<file path="src/rtl/seq_add32_pkg.sv">
// Shared types and constants for the byte-serial 32-bit adder.
package seq_add32_pkg;

  localparam int BYTE_W     = 8;
  localparam int NBYTES_DEF = 4;

  typedef enum logic [1:0] {
    IDLE = 2'd0,
    ADD  = 2'd1,
    DONE = 2'd2
  } state_e;

endpackage

</file>
<file path="src/rtl/byte_adder.sv">
// 8-bit ripple-carry adder slice built from per-bit full adders.
module byte_adder
  import seq_add32_pkg::*;
(
  input  logic [BYTE_W-1:0] i_a,
  input  logic [BYTE_W-1:0] i_b,
  input  logic              i_cin,
  output logic [BYTE_W-1:0] o_sum,
  output logic              o_cout
);

  logic [BYTE_W:0] w_c;

  assign w_c[0] = i_cin;

  for (genvar i = 0; i < BYTE_W; i++) begin : g_bit
    assign o_sum[i]  = i_a[i] ^ i_b[i] ^ w_c[i];
    assign w_c[i+1]  = (i_a[i] & i_b[i]) | (w_c[i] & (i_a[i] ^ i_b[i]));
  end

  assign o_cout = w_c[BYTE_W];

endmodule

</file>
<file path="src/rtl/seq_add32.sv">
// Byte-serial adder: one shared byte slice processes one byte per clock,
// result held in DONE until the consumer takes it.
module seq_add32
  import seq_add32_pkg::*;
#(
  parameter int NBYTES = NBYTES_DEF
) (
  input  logic                     clk,
  input  logic                     rst,
  input  logic                     in_valid,
  output logic                     in_ready,
  input  logic [BYTE_W*NBYTES-1:0] a,
  input  logic [BYTE_W*NBYTES-1:0] b,
  input  logic                     cin,
  output logic                     out_valid,
  input  logic                     out_ready,
  output logic [BYTE_W*NBYTES-1:0] sum,
  output logic                     cout,
  output logic                     ovf,
  output logic                     busy
);

  localparam int W     = BYTE_W * NBYTES;
  localparam int IDX_W = (NBYTES > 1) ? $clog2(NBYTES) : 1;

  state_e            r_state;
  logic [W-1:0]      r_a;
  logic [W-1:0]      r_b;
  logic [W-1:0]      r_sum;
  logic              r_carry;
  logic [IDX_W-1:0]  r_idx;
  logic              r_cout;
  logic              r_ovf;
  logic              r_out_valid;

  logic [BYTE_W-1:0] w_a_byte;
  logic [BYTE_W-1:0] w_b_byte;
  logic [BYTE_W-1:0] w_slice_sum;
  logic              w_slice_cout;
  logic              w_last;
  logic              w_accept;

  assign in_ready  = (r_state == IDLE);
  assign busy      = (r_state != IDLE);
  assign w_accept  = in_valid & in_ready;
  assign w_last    = (r_idx == IDX_W'(NBYTES - 1));
  assign out_valid = r_out_valid;
  assign sum       = r_sum;
  assign cout      = r_cout;
  assign ovf       = r_ovf;

  // NOTE: every always_comb output gets a default before the mux so no latch is inferred.
  always_comb begin
    w_a_byte = '0;
    w_b_byte = '0;
    for (int k = 0; k < NBYTES; k++) begin
      if (r_idx == IDX_W'(k)) begin
        w_a_byte = r_a[k*BYTE_W +: BYTE_W];
        w_b_byte = r_b[k*BYTE_W +: BYTE_W];
      end
    end
  end

  byte_adder u_byte_adder (
    .i_a    (w_a_byte),
    .i_b    (w_b_byte),
    .i_cin  (r_carry),
    .o_sum  (w_slice_sum),
    .o_cout (w_slice_cout)
  );

  // NOTE: operand registers carry no reset; they are always loaded on accept before being read.
  always_ff @(posedge clk) begin
    if (!rst && w_accept) begin
      r_a <= a;
      r_b <= b;
    end
  end

  // NOTE: sequential state uses non-blocking assignments so all registers update together.
  always_ff @(posedge clk) begin
    if (rst) begin
      r_state     <= IDLE;
      r_out_valid <= 1'b0;
      r_sum       <= '0;
      r_cout      <= 1'b0;
      r_ovf       <= 1'b0;
      r_carry     <= 1'b0;
      r_idx       <= '0;
    end else begin
      case (r_state)
        IDLE: begin
          if (in_valid) begin
            r_carry <= cin;
            r_idx   <= '0;
            r_state <= ADD;
          end
        end
        ADD: begin
          for (int k = 0; k < NBYTES; k++) begin
            if (r_idx == IDX_W'(k)) r_sum[k*BYTE_W +: BYTE_W] <= w_slice_sum;
          end
          r_carry <= w_slice_cout;
          if (w_last) begin
            // Top-slice carry leaves through cout only; it never wraps to byte 0.
            r_cout      <= w_slice_cout;
            r_ovf       <= (r_a[W-1] == r_b[W-1]) & (w_slice_sum[BYTE_W-1] != r_a[W-1]);
            r_out_valid <= 1'b1;
            r_idx       <= '0;
            r_state     <= DONE;
          end else begin
            r_idx <= r_idx + 1'b1;
          end
        end
        DONE: begin
          if (out_ready) begin
            r_out_valid <= 1'b0;
            r_state     <= IDLE;
          end
        end
        default: r_state <= IDLE;
      endcase
    end
  end

endmodule
</file>
<file path="config.mk">
export PLATFORM = ihp-sg13g2
export DESIGN_NAME = seq_add32
export DESIGN_NICKNAME = d
export VERILOG_FILES = /design/src/rtl/seq_add32_pkg.sv /design/src/rtl/byte_adder.sv /design/src/rtl/seq_add32.sv
export SDC_FILE = /design/constraint.sdc
export NUM_CORES = 1
export LEC_CHECK = 0
export ABC_CLOCK_PERIOD_IN_PS = 2450
export BUFFER_PORTS_ARGS = -buffer_cell sg13g2_buf_2
export CAP_MARGIN = 15
export CORE_AREA = 30 30 173 247
export CTS_BUF_LIST = sg13g2_buf_16
export DETAILED_ROUTE_END_ITERATION = 8
export DIE_AREA = 0 0 203 277
export PLACE_DENSITY = 0.53
export SLEW_MARGIN = 20
export SYNTH_ARGS = -nofsm -noshare
export SYNTH_HDL_FRONTEND = slang
export SYNTH_SLANG_ARGS = --single-unit
</file>
<file path="constraint.sdc">
create_clock -name clk -period 2.45 [get_ports clk]
set_input_delay 0.49 -clock clk [delete_from_list [all_inputs] [get_ports clk]]
set_output_delay 0.49 -clock clk [all_outputs]
set_load 0.005 [all_outputs]
</file>
==> results of run 1 <==
## stage by stage
step / util (%) / worst slack, ns
floorplan: - / 0.751
global placement: 34.5 / 0.326
detailed placement: 34.5 / 0.255
CTS: 37.1 / 0.220
global route: 37.1 / 0.0674
finish: 37.1 / 0.255
## layout by cell type (no fill, tap or decap)
cell and instances:
nor2_1 16, mux2_1 65, nand2_1 63, a21o_2 1, nor4_2 1, buf_4 2
a22oi_1 6, or2_1 4, tiehi 104, and3_1 1, buf_16 17, or3_1 4
mux4_1 16, buf_8 1, o21ai_1 14, a21oi_1 35, dfrbpq_1 104, nor3_2 1
nor3_1 5, xor2_1 5, buf_1 19, nand3_1 10, nand2b_1 3, and2_1 3
xnor2_1 10, a21o_1 1, inv_1 14, nor2b_1 4, buf_2 111, a21oi_2 2
## power breakdown
part	internal (mW)	switching, mW
clock	1.01	0.514
combinational	0.348	0.364
sequential	2.59	0.0975
## final timing paths
path            start      to  slack (ns)  cells past startpoint
min reg2reg    sum[6]  sum[6]        0.28                      2
max          r_idx[1]     ovf        0.26                     10
min            sum[6]  sum[6]        0.28                      2
max reg2reg  r_idx[1]     ovf        0.26                     10
## per-layer routing
metal,up-vias,GRT usage [%]
Metal5,-,0
Metal4,0,0.187
Metal3,45,7.28
Metal2,1515,11.8
Metal1,1881,-
## state kept, by name, summed over array words and instances, names as in the netlist
register   flops
cout           1
out_valid      1
ovf            1
r_a           32
r_b           32
r_carry        1
r_idx          2
r_state        2
sum           32
## synthesized netlist by cell type (6+ instances only)
cell        n  area, µm²
a22oi_1     6       65.1
a21oi_1    35        318
mux4_1     16        610
nand3_1    10       90.7
nor2_1     16        116
o21ai_1    14        127
buf_1      18        131
xnor2_1    10        145
inv_1       6       32.7
mux2_1     65       1180
dfrbpq_1  104       5090
nand2_1    63        457
## tightest hold or removal path: stages, from the launching register on
cell	delay (ns)
dfrbpq_1	0.17
nand3_1	0.04
o21ai_1	0.04
## cell families (layout without fill, tap and decap cells)
group	count (synthesis)	after routing
xor+xnor	15	15
compound gates	59	59
buf+inv	32	164
other cells	1	104
mux	81	81
flops	104	104
simple gates	115	115
## layout make-up
type	count	area (µm²)	area share (%)
Timing Repair Buffer	133	1200	10.5
Clock buffer	17	771	6.76
Tie cell	104	755	6.62
Sequential cell	104	5090	44.7
Inverter	6	32.7	0.286
Clock inverter	8	43.5	0.382
Multi-Input combinational cell	270	3510	30.8
==> results.yml, run 1 <==
sta:
  clock.fmax_mhz: 456
  tightest_slew_ns: 0.503
  fin_crit_ns: 2.19
  setup-violations-final: 0
  maxSlewViolCount: 0
  grt_setup_unrepaired: "false"
  relSlewSlack_pct: 79.9
  final.period_utilization_pct: 89.6
  setup_total_negative_slack_ns: 0
  hold_slack_ns: 0.284
  pins_over_their_fanout_limit: 1
  hold_viol: 0
  finClkSkew_ns: 0.0123
place:
  place_inst: 617
  post-dp-hpwl_um: 16100
  post_dp_cell_area_mm2: 0.0106
  buffer_ports.inserted: 105
  routabilityCongestion: 0.532
critical_path:
  critPathTopFamily: "buffers and inverters"
  worst-endpoint-arrival_ns: 2.29
  critical_path.cell_chain: "buf_2 > buf_1 > mux4_1 > nand2b_1 > a21o_2 > a22oi_1 > nor4_2 > xnor2_1 > mux2_1 > a21oi_2"
  crit_path_end_kind: "flop"
  worst_path_max_delay_cell: "dfrbpq_1"
  critPathBufInv: 2
  worst_path_largest_cell_delay_ns: 0.36
  worstPathMaxFanout: 7
  setup.worst_path.class: "flop to flop"
  cp_data_required_time_ns: 2.55
  startpoint_type: "flop"
synthesis:
  synth-compound-area-share_pct: 6.29
  synth-xor-area-share_pct: 2.42
  synth_area_mm2: 0.00900
  ys_ff_latch: 104
  simple_gate_share_of_the_synthesized_area_pct: 10.4
  ys_warn_count: 1
  post_synth_inst_count: 407
  synthesis.area_per_instance_um2: 22.1
  synth.distinct_cells: 31
  synth_top_flop_cell: "dfrbpq_1"
  dominant_combinational_cell_family_by_area_after_synthesis: "multiplexers"
  register_area_share_after_synthesis_pct: 56.6
  muxShareOfSynthArea_pct: 19.9
floorplanning:
  floorplan.core_area_mm2: 0.0307
  design.die.area_mm2: 0.0562
  number_of_rows_created_at_floorplan: 57
  start_util_pct: 29.3
  floorplan.die.width_um: 203
  die_height_um: 277
  tapcell.inserted: 0
  io_pins: 106
route:
  finalWirelength_um: 19300
  avgRoutedWirePerCell_um: 30.0
  routed-wl-metal3_um: 8360
  number_of_nets_with_antenna_violations_after_routing: 0
  dr.pass1.iters: 4
  metal4_wirelength_um: 523
  num_vias: 3441
  drt_iter0_markers: 158
  drt-metal2-wl_um: 10400
  vias_per_cell: 5.36
  maxUsedRoutingLayer: "Metal4"
  drcViolationCount: 0
clocking:
  cts_root_buffer: "buf_16"
  cts_buffer_count: 17
  cts.reportedPaths.clkPinSlew_ns: 0.03
  postCtsSetupBuffers: 0
  cts.path.max_buffers: 2
  postcts_resize_cnt: 0
  clock_latency_of_the_later_clocked_register_in_the_worst_skew_pair_ns: 0.23
  post_cts_hold_buffer_count: 0
  clock_sink_count: 104
  clock_tree_from_tritoncts: "done"
  clock_tree.htree_level_count: 4
layout:
  area_delta_synth_final_pct: 26.8
  layout-drive-gt1-share_pct: 21.2
  total_nets_final: 705
  finalNonFillerCells: 642
  antenna_cells: 0
  stdcell_area_mm2: 0.0114
  fillers: 1930
power_and_ir_drop:
  power.leakage_nw: 1270
  fin_total_pwr_mw: 4.93
  worst_ir_drop_vdd_v: 0.00365
  power_per_cell_area_mw_per_mm2: 432
global_route:
  grt_start_max_net_pins: 17
  grt_usage_pct: 4.69
  via_count_of_the_first_global_routing_pass: 3739
  antenna_found_initial: 0
  wire_length_of_the_first_global_routing_pass_um: 28500
  grt_remaining_overflow: 0
status:
  violations: "fanout limit"
  run_status: "finished with violations"
job:
  max_cap_viol_count: 0
min_path:
  hp-class: "flop to flop"
Power figures use the tool's default switching activity.
==> run 2: changes to the inputs <==
ABC_CLOCK_PERIOD_IN_PS = not set   (was 2450)
CELL_PAD_IN_SITES_DETAIL_PLACEMENT = 1   (was not set)
CELL_PAD_IN_SITES_GLOBAL_PLACEMENT = 1   (was not set)
PLACE_DENSITY = 0.61   (was 0.53)
==> run 2 against run 1 <==
The flow still finishes with violations (fanout limit). Clock power about the same. Flip-flop and latch count unchanged. Via count down 1.0%. Core utilization about the same. Maximum frequency up 3.8%. Global-route usage up 0.20 points. Final cell count down 0.31%. Critical path type unchanged. Largest cell class unchanged.
==> results.yml, run 2 (synthesis gave the netlist of run 1 again) <==
layout:
  mostFrequentLayoutCell: "buf_2"
  commonest_cells_after_routing_fill_and_taps_aside: "buf_2 (111), dfrbpq_1 (104), tiehi (104), mux2_1 (65), nand2_1 (63)"
  total_nets_final: 703
  antenna_cells: 0
  finish.utilization_pct: 37.1
  layout-drive-gt1-share_pct: 21.4
  area_delta_synth_final_pct: 26.8
  fillers: 2145
route:
  dr.pass1.iters: 4
  drcViolationCount: 0
  vias_per_cell: 5.32
  num_vias: 3405
  avgRoutedWirePerCell_um: 31.8
  finalWirelength_um: 20300
  drt_iter0_markers: 129
  number_of_nets_with_antenna_violations_after_routing: 0
sta:
  tightest_slew_ns: 0.580
  pins_over_their_fanout_limit: 1
  relSlewSlack_pct: 76.9
  setup-violations-final: 0
  final.period_utilization_pct: 86.3
  setup_total_negative_slack_ns: 0
  finClkSkew_ns: 0.00699
  hold_viol: 0
  fin_crit_ns: 2.11
  clock.fmax_mhz: 473
  grt_setup_unrepaired: "false"
  maxSlewViolCount: 0
clocking:
  post_cts_hold_buffer_count: 0
  clock_sink_count: 104
  clock_tree_from_tritoncts: "done"
  postCtsSetupBuffers: 0
  cts.path.max_buffers: 2
  postcts_resize_cnt: 0
  cts.reportedPaths.clkPinSlew_ns: 0.03
  cts_buffer_count: 17
  clock_tree.htree_level_count: 4
  clock_latency_of_the_later_clocked_register_in_the_worst_skew_pair_ns: 0.22
  cts_root_buffer: "buf_16"
power_and_ir_drop:
  power.leakage_nw: 1210
  power_per_cell_area_mw_per_mm2: 434
  worst_ir_drop_vdd_v: 0.00812
floorplanning:
  number_of_rows_created_at_floorplan: 57
  io_pins: 106
  floorplan.die.width_um: 203
  tapcell.inserted: 0
  start_util_pct: 29.3
  floorplan.core_area_mm2: 0.0307
  design.die.area_mm2: 0.0562
  die_height_um: 277
critical_path:
  cp_data_required_time_ns: 2.54
  crit_path_end_kind: "flop"
  setup.worst_path.class: "flop to flop"
  worst-endpoint-arrival_ns: 2.21
  worstPathMaxFanout: 7
  startpoint_type: "flop"
place:
  routabilityCongestion: 0.541
  post-dp-hpwl_um: 17000
  buffer_ports.inserted: 105
global_route:
  grt_start_max_net_pins: 17
  wire_length_of_the_first_global_routing_pass_um: 29800
  antenna_found_initial: 0
  grt_usage_pct: 4.90
  via_count_of_the_first_global_routing_pass: 3861
  grt_remaining_overflow: 0
status:
  violations: "fanout limit"
  run_status: "finished with violations"
job:
  max_cap_viol_count: 0
min_path:
  hp-class: "flop to flop"
[run 2: cell count changes in the layout (fill, tap and decap cells not counted)]
cell,before,now
buf_1,19,16
buf_8,1,2
[run 2: layout make-up]
class,count,area (µm²),area share (%)
Clock inverter,8,43.5,0.382
Multi-Input combinational cell,270,3510,30.8
Clock buffer,17,771,6.76
Timing Repair Buffer,131,1200,10.5
Sequential cell,104,5090,44.7
Inverter,6,32.7,0.286
Tie cell,104,755,6.62
[run 2: layer usage]
layer / routed length [µm] / vias to the layer above / GRT usage, %
Metal1: - / 1878 / -
Metal2: 10900 / 1509 / 11.8
Metal3: 9360 / 18 / 8.17
Metal4: 88 / 0 / 0
Metal5: 0 / - / 0
[run 2: worst paths after layout]
| path | slack (ns) | depth (start not counted) | startpoint | endpoint |
|---|---|---|---|---|
| setup / recovery | 0.34 | 10 | r_idx[0] | ovf |
| hold / removal | 0.29 | 2 | sum[6] | sum[6] |
| setup reg to reg | 0.34 | 10 | r_idx[0] | ovf |
| hold reg to reg | 0.29 | 2 | sum[6] | sum[6] |
[run 2: through the flow]
stage	hold WS, ns	std cells	cell area, µm²	setup WS (ns)	total power, mW
finish	0.292	640	11400	0.335	4.95
global placement	0.287	615	10600	0.427	3.46
CTS	0.296	640	11400	0.300	5.02
floorplan	0.275	510	9750	0.751	3.19
detailed placement	0.288	615	10600	0.309	3.48
global route	0.309	640	11400	0.158	5.16
[run 2: worst max-delay path, cell delays in order (launching register included)]
cell	delay (ns)
dfrbpq_1	0.35
buf_2	0.23
mux4_1	0.25
nor2_1	0.07
nor3_2	0.12
a21o_2	0.12
a22oi_1	0.08
nor4_2	0.21
xnor2_1	0.27
mux2_1	0.22
a21oi_2	0.07
[run 2: report_power, final]
group          total (mW)  switching (mW)  internal [mW]
Clock                1.52           0.506           1.01
Combinational       0.729           0.380          0.349
Sequential           2.71           0.112           2.60
Total                4.95           0.998           3.96
==> run 3: changes to the inputs <==
CORE_AREA = 30 30 147 208   (was 30 30 173 247)
DIE_AREA = 0 0 177 238   (was 0 0 203 277)
PLACE_DENSITY = 0.84   (was 0.61)
==> run 3 against run 2 <==
Count of clock-buffer cells in the layout unchanged. Non-clock buffer count up 5. Combinational power up 2%. Core utilization up 18 points. Clock skew up 0.0077 ns. Via count up 7.0%. Critical path depth unchanged. The run still ends with fanout limit unresolved. Routed wire length up 0.57%.
==> results.yml, run 3 (synthesis gave the netlist of run 1 again) <==
status:
  run_status: "finished with violations"
  violations: "fanout limit"
route:
  drcViolationCount: 0
  drt_iter0_markers: 134
  vias_per_cell: 5.65
  num_vias: 3643
  routed-wl-metal3_um: 8460
  maxUsedRoutingLayer: "Metal4"
  number_of_nets_with_antenna_violations_after_routing: 0
  metal4_wirelength_um: 503
  finalWirelength_um: 20500
  avgRoutedWirePerCell_um: 31.7
  dr.pass1.iters: 4
  drt-metal2-wl_um: 11500
floorplanning:
  number_of_rows_created_at_floorplan: 47
  tapcell.inserted: 0
  io_pins: 106
  floorplan.die.width_um: 177
  design.die.area_mm2: 0.0421
  start_util_pct: 43.4
  floorplan.core_area_mm2: 0.0207
  die_height_um: 238
sta:
  final.period_utilization_pct: 89.9
  maxSlewViolCount: 0
  grt_setup_unrepaired: "false"
  setup_total_negative_slack_ns: 0
  finClkSkew_ns: 0.0147
  clock.fmax_mhz: 454
  pins_over_their_fanout_limit: 1
  hold_viol: 0
  setup-violations-final: 0
  fin_crit_ns: 2.20
  relSlewSlack_pct: 81.6
  tightest_slew_ns: 0.462
power_and_ir_drop:
  worst_ir_drop_vdd_v: 0.00378
  power_per_cell_area_mw_per_mm2: 434
  power.leakage_nw: 596
  fin_total_pwr_mw: 4.96
layout:
  multi_input_comb_area_mm2: 0.00351
  antenna_cells: 0
  total_nets_final: 708
  fillers: 1300
  ff_latch_area_mm2: 0.00509
  layout-drive-gt1-share_pct: 20.5
  mostFrequentLayoutCell: "buf_2"
  area_delta_synth_final_pct: 26.9
  commonest_cells_after_routing_fill_and_taps_aside: "buf_2 (108), dfrbpq_1 (104), tiehi (104), mux2_1 (65), nand2_1 (63)"
place:
  buffer_ports.inserted: 105
  post-dp-hpwl_um: 16600
  routabilityCongestion: 0.531
critical_path:
  worst-endpoint-arrival_ns: 2.30
  startpoint_type: "flop"
  setup.worst_path.class: "flop to flop"
  worstPathMaxFanout: 7
  crit_path_end_kind: "flop"
  cp_data_required_time_ns: 2.55
clocking:
  cts_root_buffer: "buf_16"
  cts_buffer_count: 17
  postcts_resize_cnt: 0
  clock_tree.htree_level_count: 4
  clock_latency_of_the_later_clocked_register_in_the_worst_skew_pair_ns: 0.23
  post_cts_hold_buffer_count: 0
  clock_tree_from_tritoncts: "done"
  postCtsSetupBuffers: 0
  cts.reportedPaths.clkPinSlew_ns: 0.03
  clock_sink_count: 104
  cts.path.max_buffers: 2
global_route:
  wire_length_of_the_first_global_routing_pass_um: 30500
  via_count_of_the_first_global_routing_pass: 3965
  grt_usage_pct: 6.60
  grt_remaining_overflow: 0
  grt_start_max_net_pins: 17
  antenna_found_initial: 0
min_path:
  hp-class: "flop to flop"
job:
  max_cap_viol_count: 0
run 3: changes by cell type in the layout (fill, tap and decap cells not counted), sizes merged:
cell and change:
buf +5
run 3: where the power goes:
| group | internal, mW | switching (mW) | total [mW] |
|---|---|---|---|
| Combinational | 0.348 | 0.396 | 0.744 |
| Sequential | 2.60 | 0.109 | 2.70 |
| Clock | 1.01 | 0.497 | 1.51 |
| Total | 3.95 | 1.00 | 4.96 |
run 3: final timing paths:
check / from / end / slack (ns) / cells past startpoint
worst max-delay path: r_idx[1] / ovf / 0.25 / 10
worst min-delay path: sum[31] / sum[31] / 0.29 / 2
worst max register to register: r_idx[1] / ovf / 0.25 / 10
worst min register to register: sum[31] / sum[31] / 0.29 / 2
run 3: metal layers:
metal / vias up / global-route usage [%]
Metal3: 62 / 9.89
Metal2: 1692 / 17.2
Metal5: - / 0
Metal1: 1889 / -
Metal4: 0 / 0.0311
run 3: critical path, cell delays in order (launching register included):
cell	delay (ns)
dfrbpq_1	0.35
buf_1	0.27
buf_1	0.17
mux4_1	0.16
nand2b_1	0.10
a21o_2	0.13
a22oi_1	0.11
nor4_2	0.22
xnor2_1	0.27
mux2_1	0.23
a21oi_2	0.07
run 3: through the flow:
step                      worst slack [ns]  utilization (%)  std cells  hold slack (ns)  cell area (µm²)
after floorplan                      0.751                -        510            0.275             9750
after global placement               0.407             51.2        620            0.279            10600
after detailed placement             0.270             51.2        620            0.287            10600
after CTS                            0.246             55.1        645            0.295            11400
after global routing                0.0837             55.1        645            0.312            11400
final                                0.248             55.1        645            0.294            11400
run 3: cell type report:
class,instances,share of cell area (%)
sequential,104,44.6
clock inverter,8,0.381
tie,104,6.61
multi-input combinational,270,30.8
timing repair buffer,136,10.6
clock buffer,17,6.76
inverter,6,0.286
